`config.mk`:
```
export PLATFORM = asap7
export DESIGN_NAME = instr_loader
export DESIGN_NICKNAME = d
export VERILOG_FILES = /design/src/rtl/ctrl_pkg.sv /design/src/rtl/instr_pack.sv /design/src/rtl/instr_loader.sv
export SDC_FILE = /design/constraint.sdc
export NUM_CORES = 1
export LEC_CHECK = 0
export BUFFER_PORTS_ARGS = -buffer_cell BUFx4_ASAP7_75t_R
export CAP_MARGIN = 10
export CORE_MARGIN = 2
export CORE_UTILIZATION = 43
export CORNER = WC
export CTS_BUF_LIST = BUFx4_ASAP7_75t_R BUFx8_ASAP7_75t_R
export DETAILED_ROUTE_END_ITERATION = 7
export PLACE_DENSITY = 0.73
export SYNTH_ARGS = -nofsm -noshare
export SYNTH_HDL_FRONTEND = slang
export SYNTH_SLANG_ARGS = --single-unit
```
`constraint.sdc`:
```
# times in ps, capacitances in fF
create_clock -name clk -period 1150 [get_ports clk]
set_input_delay 287.5 -clock clk [delete_from_list [all_inputs] [get_ports clk]]
set_output_delay 287.5 -clock clk [all_outputs]
set_load 5 [all_outputs]
```
`src/rtl/ctrl_pkg.sv`:
```
// Shared control constants: the opcodes the main control decoder recognises,
// the field-kind encoding used on the loader stream, and the loader FSM states.
package ctrl_pkg;

  localparam logic [5:0] OP_RTYPE = 6'd4;
  localparam logic [5:0] OP_ADDIU = 6'd12;
  localparam logic [5:0] OP_SUBIU = 6'd13;
  localparam logic [5:0] OP_SW    = 6'd16;
  localparam logic [5:0] OP_LW    = 6'd17;

  typedef enum logic [2:0] {
    KIND_RTYPE = 3'd0,
    KIND_ADDIU = 3'd1,
    KIND_SUBIU = 3'd2,
    KIND_SW    = 3'd3,
    KIND_LW    = 3'd4
  } kind_e;

  typedef enum logic [1:0] {
    ST_IDLE = 2'd0,
    ST_LOAD = 2'd1,
    ST_DONE = 2'd2,
    ST_FULL = 2'd3
  } state_e;

  function automatic logic [31:0] enc_itype(input logic [5:0]  op,
                                            input logic [4:0]  rs,
                                            input logic [4:0]  rt,
                                            input logic [15:0] imm);
    return {op, rs, rt, imm};
  endfunction

endpackage

```
`src/rtl/instr_pack.sv`:
```
// Combinational field packer: turns a decoded field beat into a 32-bit
// instruction word, flagging kinds the control decoder has no opcode for.
module instr_pack
  import ctrl_pkg::*;
(
  input  logic [2:0]  kind,
  input  logic [4:0]  rs,
  input  logic [4:0]  rt,
  input  logic [4:0]  rd,
  input  logic [4:0]  shamt,
  input  logic [5:0]  funct,
  input  logic [15:0] imm,
  output logic [31:0] word,
  output logic        illegal
);

  always_comb begin
    word    = '0;
    illegal = 1'b0;
    case (kind)
      KIND_RTYPE: word = {OP_RTYPE, rs, rt, rd, shamt, funct};
      KIND_ADDIU: word = enc_itype(OP_ADDIU, rs, rt, imm);
      KIND_SUBIU: word = enc_itype(OP_SUBIU, rs, rt, imm);
      KIND_SW:    word = enc_itype(OP_SW, rs, rt, imm);
      KIND_LW:    word = enc_itype(OP_LW, rs, rt, imm);
      default:    illegal = 1'b1;
    endcase
  end

endmodule

```
`src/rtl/instr_loader.sv`:
```
// Instruction-memory loader: accepts field beats, packs them and writes the
// words to consecutive word addresses, one registered write per legal beat.
module instr_loader
  import ctrl_pkg::*;
#(
  parameter int DEPTH = 64,
  parameter int AW    = 32
) (
  input  logic                   clk,
  input  logic                   rst_n,
  input  logic                   start,
  input  logic                   in_valid,
  output logic                   in_ready,
  input  logic [2:0]             in_kind,
  input  logic [4:0]             in_rs,
  input  logic [4:0]             in_rt,
  input  logic [4:0]             in_rd,
  input  logic [4:0]             in_shamt,
  input  logic [5:0]             in_funct,
  input  logic [15:0]            in_imm,
  input  logic                   in_last,
  output logic                   im_we,
  output logic [AW-1:0]          im_addr,
  output logic [31:0]            im_wdata,
  output logic [$clog2(DEPTH):0] count,
  output logic                   busy,
  output logic                   done,
  output logic                   err
);

  localparam int CW = $clog2(DEPTH) + 1;
  localparam logic [CW-1:0] FULL_CNT = CW'(DEPTH);

  state_e        state_q, state_d;
  logic          we_q, we_d;
  logic [AW-1:0] addr_q, addr_d;
  logic [31:0]   wdata_q, wdata_d;
  logic [CW-1:0] count_q, count_d;
  logic          err_q, err_d;

  logic [31:0]   pack_word;
  logic          pack_illegal;
  logic          accept;
  logic [CW-1:0] count_inc;

  instr_pack u_pack (
    .kind    (in_kind),
    .rs      (in_rs),
    .rt      (in_rt),
    .rd      (in_rd),
    .shamt   (in_shamt),
    .funct   (in_funct),
    .imm     (in_imm),
    .word    (pack_word),
    .illegal (pack_illegal)
  );

  assign accept    = in_valid && in_ready;
  assign count_inc = count_q + CW'(1);

  always_ff @(posedge clk or negedge rst_n) begin
    if (!rst_n) state_q <= ST_IDLE;
    else        state_q <= state_d;
  end

  always_comb begin
    state_d = state_q;
    case (state_q)
      ST_IDLE: if (start) state_d = ST_LOAD;
      ST_LOAD: begin
        // A beat that fills memory ends in FULL even when it is also the last.
        if (accept && !pack_illegal && count_inc == FULL_CNT) state_d = ST_FULL;
        else if (accept && in_last)                           state_d = ST_DONE;
      end
      ST_DONE, ST_FULL: if (start) state_d = ST_LOAD;
      default: state_d = ST_IDLE;
    endcase
  end

  always_comb begin
    in_ready = (state_q == ST_LOAD) && !start;
    busy     = (state_q == ST_LOAD);
    done     = (state_q == ST_DONE) || (state_q == ST_FULL);
  end

  // Write register: the word is presented for exactly the cycle after acceptance.
  always_comb begin
    we_d    = 1'b0;
    addr_d  = addr_q;
    wdata_d = wdata_q;
    count_d = count_q;
    err_d   = err_q;
    if (start) begin
      count_d = '0;
      err_d   = 1'b0;
    end else if (accept) begin
      if (pack_illegal) begin
        err_d = 1'b1;
      end else begin
        we_d    = 1'b1;
        addr_d  = AW'({count_q, 2'b00});
        wdata_d = pack_word;
        count_d = count_inc;
      end
    end
  end

  always_ff @(posedge clk or negedge rst_n) begin
    if (!rst_n) begin
      we_q    <= 1'b0;
      addr_q  <= '0;
      wdata_q <= '0;
      count_q <= '0;
      err_q   <= 1'b0;
    end else begin
      we_q    <= we_d;
      addr_q  <= addr_d;
      wdata_q <= wdata_d;
      count_q <= count_d;
      err_q   <= err_d;
    end
  end

  assign im_we    = we_q;
  assign im_addr  = addr_q;
  assign im_wdata = wdata_q;
  assign count    = count_q;
  assign err      = err_q;

endmodule

```
==> results by group, run 1 <==
STA
  – Final hold vios: 0
  – RSZ-0062 raised after global routing: no
  – Sum Neg Setup Slack: 0 ps
  – Rel. slew slack: ~30%
  – Fmax achieved: 1300 MHz
  – Worst Clk Skew: around 5.3 ps
  – Pins Over Slew Limit: 0
  – Final period utilization: 66.7%
  – Setup violators final: 0
  – Crit path time final: 768 ps
  – Worst-Margin Slew: 227 ps

Status
  – Status: finished clean

Global routing
  – GRT Total Usage: between 5 and 6%
  – First-pass GRT wire length: 1360 um
  – Largest net degree at the start of global routing: 52
  – Vias in the first global route: 2612
  – GRT Residual Overflow: 0

Drt
  – DR WL M4: 150 um
  – M3 wire len: 348 um
  – TritonRoute pass-1 iters: 2
  – ANT nets after route: 0
  – Vias per cell: 5.57
  – DRC Markers: 0
  – Drt wl/cell: 1.75 um
  – Overall routed net length: 863 um
  – Routed vias: around 2700
  – Wire length on M2: 320 um
  – DR iter-0 viols: 58

Finish
  – Commonest non-fill, non-tap cell in the layout: BUFx4
  – Commonest non-fill, non-tap cells in the layout: BUFx4 (104), INVx1 (69), DFFASRHQNx1 (48), TIEHIx1 (48), TIELOx1 (27)
  – Area grow syn2layout: 33.5%
  – Share of cells above drive strength 1: between 30% and 40%
  – Diode count: 0
  – Nets: 475

Synthesis
  – FF+latch count, synth: 48
  – Post-Synthesis Cells: 286
  – Synthesized cell area: approximately 38 um2
  – Top cell type's share of synthesized area: 48.5%
  – Mean Syn Cell Area: 0.131 um2
  – Register area share after synthesis: 48.5%
  – Synth area leader: DFFASRHQNx1
  – Synth unique cells: 29
  – Synth area leaders: DFFASRHQNx1 (48%), INVx1 (8.0%), BUFx2 (6.8%), NAND2x1 (5.8%), AOI21x1 (5.6%)
  – Synthesis warning total: 1

CTS
  – H-tree Lvls: 2
  – Post-CTS sizing: 0
  – CTS root buf: BUFx4
  – Setup Fix Bufs, Post-CTS: 0
  – CTS tree: built
  – Clock-pin slew on the worst setup and hold paths: 37 ps
  – CTS sink count: 48
  – Clock buffer count from CTS: 5
  – Post-cts hold buffer count: 0
  – Clk buf depth: 2
  – Clock latency on the worst-skew pair: 82 ps

Critical path
  – Worst Path Required: around 860 ps
  – Worst setup path class: in -> out
  – Setup crit start kind: input pin
  – R2R Path Start: state_q[1]
  – CP cell instances: BUFx4 > INVx1 > AND3x1 > BUFx4
  – Slowest cell delay on critical path: 53 ps
  – Worst-path cell with the longest stage delay: AND3x1
  – CP arrival: 480 ps
  – Crit path launch: start
  – Cell mode on critical path: BUFx4
  – R2R cell count: 5
  – Crit end category: primary output
  – Crit path max fanout: 9

Power
  – Peak VDD IR: 788 uV
  – PD cells: 2420 nW/um2
  – LEAKAGE: 511 nW
  – Tot Pwr: 121 uW

Placed design
  – HPWL after DPL: between 700 and 800 um
  – Routability Congestion: roughly 0.56
  – Port bufs: 98

Min path
  – Hold Crit Class: reg -> reg
  – Hold Crit Start: im_addr[2]
  – Hold depth: 1

Floorplanning
  – Die height: 13.3 um
  – Initial core utilization: 44.0%
  – Die Span X: 13.3 um
  – Io pins: 126
  – Rows: 34
  – Die ar.: approximately 180 um2
  – Placeable core area: 85.3 um2

Job
  – Max Cap Viol: 0
==> path summary, 6_finish.rpt <==
path	endpoint	slack [ps]
max	in_ready	382
min	im_addr[2]	82
max reg2reg	count[3]	689
min reg2reg	im_addr[2]	82
max in group asynchronous	im_wdata[3]	864
min in group asynchronous	count[1]	230
==> state kept, by name (all words and copies together) (netlist names) <==
signal	flops
err	1
im_wdata	30
state_q	2
im_we	1
im_addr	7
count	7
==> kinds of logic (layout without fill, tap and decap cells) <==
logic type | Yosys count | in the layout | synth area share (%)
other cells | 2 | 75 | 0.233
xor+xnor | 1 | 1 | 0.427
simple gates | 55 | 55 | 13.2
compound gates | 69 | 69 | 20.3
flops | 48 | 48 | 48.5
buf+inv | 111 | 177 | 17.4
==> critical path: cells and delay by family <==
| kind | cells | cell delay, ps |
|---|---|---|
| buffers and inverters | 3 | 137 |
| AND/OR/NAND/NOR | 1 | 53 |
==> layout make-up <==
class | instances | area, um2
Inverter | 70 | 3.09
Tap cell | 68 | 1.98
Sequential cell | 48 | 18.2
Clock inverter | 1 | 0.0583
Multi-Input combinational cell | 125 | 12.7
Tie cell | 75 | 3.28
Clock buffer | 6 | 0.612
Fill cell | 479 | 35.2
Timing Repair Buffer | 100 | 10.1
==> per-layer routing <==
layer,vias up,global-route usage (%)
M5,2,1.75
M1,1065,-
M2,1407,12.1
M3,215,9.96
M7,-,0
M6,0,0
M4,56,5.43
==> cells in the mapped netlist (all sizes together) <==
cell       number
AND2           11
AND3            5
AND4            3
AO21           14
AO221           1
AO32            2
AOI21          18
AOI211          1
AOI22           1
BUF            41
DFFASRHQN      48
INV            70
NAND2          25
NOR2            3
OA21           12
OA211          16
OA22            1
OAI21           3
OR3             4
OR4             2
OR5             2
TIEHI           1
TIELO           1
XOR2            1
==> power by group <==
| group | switching, mW | internal [mW] |
|---|---|---|
| combinational | 0.0310 | 0.0231 |
| sequential | 0.00443 | 0.0435 |
| clock | 0.0112 | 0.00756 |
| total | 0.0467 | 0.0742 |
==> through the flow <==
stage	hold WS, ps	instance area [um2]	util [%]	std cells	setup WS, ps
after floorplan	79.4	40.7	-	359	464
after global placement	82.4	49.4	58.0	486	385
after detailed placement	83.4	49.4	58.0	486	384
after CTS	82.7	50.1	58.8	493	383
after global routing	84.7	50.1	58.8	493	373
final	81.9	50.1	58.8	493	382
No activity file was read; power rests on OpenSTA's default activity.
==> run 2, diff against run 1 <==
Clock period 1150 ps to 750 ps, I/O delays scaled along.
==> run 2 against run 1 <==
Against the previous run:
- critical path depth did not move
- non-clock buffer count rose by 1
- worst hold slack got worse by 0.37 ps
- sequential power rose by 53%
- register-to-register slack got worse by 410 ps
- via count fell by 0.40%
==> results by group, run 2 (synthesis results as in run 1) <==
CTS
  – Setup Fix Bufs, Post-CTS: 0
  – Post-CTS sizing: 0
  – Clock buffer count from CTS: 5
  – Post-cts hold buffer count: 0
  – H-tree Lvls: 2
  – Clock latency on the worst-skew pair: 82 ps
  – Clk buf depth: 2
  – CTS root buf: BUFx4
  – CTS tree: built
  – CTS sink count: 48
  – Clock-pin slew on the worst setup and hold paths: 40 ps

STA
  – RSZ-0062 raised after global routing: no
  – Hold_ws: 81.5 ps
  – Crit path time final: 572 ps
  – Sum Neg Setup Slack: 0 ps
  – Worst Clk Skew: 6.10 ps
  – Pins Over Slew Limit: 0
  – Setup violators final: 0
  – Final period utilization: 76.2%
  – Final hold vios: 0
  – Fmax achieved: 1750 MHz
  – Rel. slew slack: between 30 and 40%
  – Worst-Margin Slew: around 210 ps

Placed design
  – Port bufs: a little under 100
  – DP Area: a little under 50 um2
  – Routability Congestion: between 0.5 and 0.6
  – HPWL after DPL: a little over 700 um
  – Inst Count DP: 487

Power
  – Clk pwr share: 16.7%
  – Internal power: ~120 uW
  – Tot Pwr: 188 uW
  – Peak VDD IR: 1290 uV
  – PD cells: between 3000 and 4000 nW/um2
  – Net Sw Power: 72.4 uW
  – Sw Share: about two fifths
  – Reg power frac: 39.1%
  – LEAKAGE: a little over 500 nW
  – Logic pwr share: 44.2%

Critical path
  – Crit path max fanout: 9
  – Worst-path cell with the longest stage delay: INVx1
  – Crit end category: primary output
  – Slowest cell delay on critical path: 53 ps
  – R2R Path Start: state_q[1]
  – Setup crit start kind: input pin
  – CP arrival: 384 ps
  – Buf/Inv on CP: 3
  – Cell mode on critical path: BUFx4
  – Crit-path leading delay family: buffers and inverters
  – CP cell instances: BUFx4 > INVx1 > AND3x1 > BUFx4
  – Crit path launch: start
  – Worst Path Required: approximately 560 ps
  – Worst setup path class: in -> out

Drt
  – TritonRoute pass-1 iters: 3
  – DR WL M4: ~150 um
  – DRC Markers: 0
  – ANT nets after route: 0
  – Overall routed net length: 869 um
  – M3 wire len: about 370 um
  – Drt wl/cell: 1.76 um
  – Routed vias: 2734
  – Wire length on M2: approximately 310 um
  – Vias per cell: 5.52
  – DR iter-0 viols: 125

Floorplanning
  – Die Span X: 13.3 um
  – Die height: ~13 um
  – Initial core utilization: roughly 44%
  – Rows: 34
  – Io pins: 126
  – Die ar.: 178 um2
  – Placeable core area: about 85 um2

Finish
  – Max reg flops: 30
  – Nets: 476
  – Commonest non-fill, non-tap cell in the layout: BUFx4
  – Diode count: 0
  – Area grow syn2layout: 34.0%
  – Share of cells above drive strength 1: between 30% and 40%
  – Final instance area: 50.3 um2
  – Non-filler cells, final: 495
  – Commonest non-fill, non-tap cells in the layout: BUFx4 (103), INVx1 (69), DFFASRHQNx1 (48), TIEHIx1 (48), TIELOx1 (27)

Min path
  – Hold Crit Class: reg -> reg
  – Hold Crit Start: im_wdata[28]

Global routing
  – Vias in the first global route: 2624
  – First-pass GRT wire length: approximately 1400 um
  – GRT Total Usage: 5.92%
  – GRT Residual Overflow: 0
  – Largest net degree at the start of global routing: 49

Job
  – Max Cap Viol: 0

Status
  – Status: finished clean
[run 2: changes by cell type in the layout (fill, tap and decap cells not counted), sizes merged]
| cell | change |
|---|---|
| BUF | +1 |
| INV | +1 |
[run 2: final timing paths]
path	end	slack, ps	cells after the start
max	in_ready	178	4
min	im_wdata[28]	82	1
max reg2reg	im_wdata[13]	284	6
min reg2reg	im_wdata[28]	82	1
max in group asynchronous	im_wdata[7]	567	1
min in group asynchronous	im_addr[3]	130	1
[run 2: area by class of cell]
| class | instances | area, um2 |
|---|---|---|
| Clock buffer | 6 | 0.685 |
| Tap cell | 68 | 1.98 |
| Tie cell | 75 | 3.28 |
| Multi-Input combinational cell | 125 | 12.7 |
| Clock inverter | 2 | 0.117 |
| Sequential cell | 48 | 18.2 |
| Inverter | 70 | 3.09 |
| Fill cell | 505 | 34.9 |
| Timing Repair Buffer | 101 | 10.2 |
[run 2: metrics by stage]
step                worst slack, ps  util (%)
floorplan                       263         -
global placement                147      58.1
detailed placement              146      58.1
CTS                             182      59.0
global route                    173      59.0
finish                          178      59.0
[run 2: worst reg2reg max path: cells and delay by family (launching register included)]
family | cells | stage delay, ps
flip-flops | 1 | 112
buffers and inverters | 3 | 177
AND/OR/NAND/NOR | 1 | 51
AO/OA/AOI/OAI | 2 | 93
[run 2: metal layers]
layer / track usage [%] / up-vias
M1: - / 1068
M2: 11.8 / 1400
M3: 10.4 / 206
M4: 5.36 / 58
M5: 1.84 / 2
M6: 0 / 0
M7: 0 / -
[run 2: power groups by stage]
stage	clock, mW	combinational [mW]	sequential (mW)
3_3_place_gp	0	0.0840	0.0750
2_1_floorplan	0	0.0547	0.0742
3_5_place_dp	0	0.0843	0.0751
6_report	0.0314	0.0833	0.0737
5_1_grt	0.0340	0.0878	0.0745
4_1_cts	0.0322	0.0845	0.0738
==> run 3, diff against run 2 <==
Settings changed: ABC_AREA set to 1, PLACE_DENSITY 0.73 to 0.72.
Clock period 750 ps to 560 ps, I/O delays scaled along.
==> run 3 against run 2 <==
Against the previous run:
- first-iteration DRC count is 32% lower
- register-to-register slack worse by 140 ps
- clock skew is 1.2 ps lower
- non-clock buffer count is 4 higher
- synthesized area is 5.7% higher
- global-route usage is 0.29 points higher
- worst setup slack worse by 100 ps
- cell count is 4.0% higher
- sequential power is 76% higher
- combinational power is 140% higher
- die area is 4.0% higher
==> results by group, run 3 <==
Critical path
  – Setup crit start kind: flop
  – Crit end category: primary output
  – FF-to-FF End: im_wdata[29]
  – R2R Path Start: state_q[0]
  – R2R cell count: 6
  – Crit path max fanout: 4
  – Worst-path cell with the longest stage delay: DFFASRHQNx1
  – Worst Path Required: 420 ps
  – Worst setup path class: reg -> out
  – CP arrival: 342 ps
  – Slowest cell delay on critical path: 123 ps
  – R2R Setup Slk: approximately 150 ps
  – CP cell instances: INVx1 > NOR2x1 > BUFx4

CTS
  – H-tree Lvls: 2
  – Clk buf depth: 2
  – Clock buffer count from CTS: 5
  – Setup Fix Bufs, Post-CTS: 0
  – Clock-pin slew on the worst setup and hold paths: 44 ps
  – CTS root buf: BUFx4
  – Post-CTS sizing: 0
  – CTS sink count: 48
  – CTS tree: built
  – Post-cts hold buffer count: 0
  – Clock latency on the worst-skew pair: 82 ps

Drt
  – DRC Markers: 0
  – Drt wl/cell: 1.83 um
  – DR iter-0 viols: 85
  – Overall routed net length: 944 um
  – Vias per cell: about 5.7
  – TritonRoute pass-1 iters: 2
  – Routed vias: 2914
  – ANT nets after route: 0

Synthesis
  – Top cell type's share of synthesized area: a little under half
  – Mean Syn Cell Area: 0.132 um2
  – FF+latch count, synth: between 40 and 50
  – Post-Synthesis Cells: 301
  – Simple-gate portion of the synthesized area: approximately 19%
  – Synthesis warning total: 1
  – Synth area leaders: DFFASRHQNx1 (46%), NOR2x1 (8.4%), AO21x1 (8.2%), INVx1 (6.3%), BUFx2 (5.9%)
  – Register area share after synthesis: 45.8%
  – Synth top cells by count: INVx1 (57), DFFASRHQNx1 (48), NOR2x1 (38)
  – Synth area leader: DFFASRHQNx1
  – Async SR Flop Fraction: 100%
  – XOR/XNOR Fraction of Synth Area: less than 1%
  – Adder-cell area share of the yosys netlist: 0%
  – Synth unique cells: 33
  – Main synth FF type: DFFASRHQNx1
  – Main combinational cell family by area after synthesis: compound AO/OA/AOI/OAI gates
  – Most frequent cell after synthesis: INVx1
  – Post-synthesis compound-gate area fraction: 19.7%
  – Synthesized cell area: 39.7 um2

STA
  – Rel. slew slack: 45.6%
  – Final WS setup: 78.5 ps
  – Sum Neg Setup Slack: 0 ps
  – Fmax achieved: 2080 MHz
  – Worst Clk Skew: 4.91 ps
  – Final period utilization: 86.0%
  – Worst-Margin Slew: approximately 170 ps
  – Pins Over Slew Limit: 0
  – Crit path time final: 482 ps
  – Setup violators final: 0
  – Final hold vios: 0
  – RSZ-0062 raised after global routing: no

Global routing
  – GRT Total Usage: 6.21%
  – First-pass GRT wire length: 1470 um
  – Vias in the first global route: ~2900
  – Largest net degree at the start of global routing: 49
  – GRT Residual Overflow: 0

Power
  – Clk pwr share: 11.1%
  – Net Sw Power: between 150 and 200 uW
  – Peak VDD IR: about 2100 uV
  – PD cells: between 6000 and 7000 nW/um2
  – LEAKAGE: 574 nW
  – Internal power: ~210 uW
  – Logic pwr share: 53.4%
  – Reg power frac: 35.5%
  – Sw Share: between 40% and 50%

Job
  – Max Cap Viol: 0

Floorplanning
  – Die height: 13.6 um
  – Die Span X: 13.6 um
  – Initial core utilization: 45.5%
  – Io pins: 126
  – Die ar.: 185 um2
  – Rows: 34
  – Placeable core area: 87.2 um2

Placed design
  – Dpl ws: 75.1 ps
  – HPWL after DPL: 772 um
  – Port bufs: 98
  – Routability Congestion: 0.555

Finish
  – Diode count: 0
  – Filler Cell Count: 529
  – Max reg flops: 30
  – Area grow syn2layout: 33.2%
  – Share of cells above drive strength 1: roughly 28%
  – Commonest non-fill, non-tap cells in the layout: BUFx4 (104), INVx1 (57), DFFASRHQNx1 (48), TIEHIx1 (48), NOR2x1 (38)
  – Fin util: about three fifths
  – Nets: 496
  – Commonest non-fill, non-tap cell in the layout: BUFx4

Status
  – Status: finished clean

Min path
  – Hold Crit Class: in -> async
## run 3: cell count changes after synthesis, sizes merged, moves of 13 or more
cell | before | now
AO21 | 14 | 38
AOI21 | 18 | 5
NOR2 | 3 | 40
OA211 | 16 | 1
OAI22 | 0 | 16
## run 3: logic make-up after synthesis
family | Yosys count
other | 2
xor gates and xnor gates | 1
DFF | 48
AOI/OAI and AO/OA | 72
buffers and inverters | 100
and+or+nand+nor | 78
## run 3: worst max-delay path, delay by kind of cell (launching register included)
| kind | cells | cell delay (ps) |
|---|---|---|
| buffers and inverters | 2 | 97 |
| DFF | 1 | 123 |
| and+or+nand+nor | 1 | 38 |
## run 3: layout make-up
type | instances | area, um2 | share of cell area, %
multi-input cells | 151 | 15.3 | 29.0
clock buffers | 6 | 0.612 | 1.16
inverters | 60 | 2.71 | 5.13
repair buffers | 105 | 10.6 | 20.1
clock inverters | 2 | 0.131 | 0.248
well taps | 68 | 1.98 | 3.75
flip-flops and latches | 48 | 18.2 | 34.4
tie cells | 75 | 3.28 | 6.20
## run 3: per-layer routing
metal / vias up / global-route usage [%] / part of all wire [%] / wire [um]
M4: 86 / 3.55 / 13 / 123
M7: - / 0 / 0 / 0
M2: 1505 / 13.0 / 35 / 327
M3: 204 / 10.7 / 41 / 386
M6: 0 / 0 / 0 / 0
M5: 0 / 3.74 / 11 / 107
M1: 1119 / - / - / -
## run 3: metrics by stage
stage / power, mW / hold slack (ps) / instance area [um2] / cells
2_1_floorplan: 0.263 / 79.6 / 42.9 / 374
3_3_place_gp: 0.330 / 82.0 / 52.1 / 507
3_5_place_dp: 0.331 / 83.1 / 52.1 / 507
4_1_cts: 0.372 / 82.6 / 52.9 / 515
5_1_grt: 0.383 / 81.0 / 52.9 / 515
6_report: 0.368 / 80.3 / 52.9 / 515
## run 3: worst max-delay path by stage
stage	startpoint	end	slack, ps	depth (start not counted)
5_1_grt	state_q[1]	busy	64	3
2_1_floorplan	state_q[1]	state_q[0]	160	6
6_report	state_q[1]	busy	78	3
4_1_cts	state_q[1]	busy	77	3
3_3_place_gp	start	im_wdata[29]	82	7
3_5_place_dp	start	im_wdata[29]	75	7
## run 3: power groups by stage
stage                     sequential [mW]  clock [mW]  combinational, mW
after global placement              0.132           0              0.198
after detailed placement            0.133           0              0.199
after global routing                0.132      0.0441              0.207
after floorplan                     0.130           0              0.133
after CTS                           0.131      0.0419              0.199
final                               0.130      0.0410              0.196
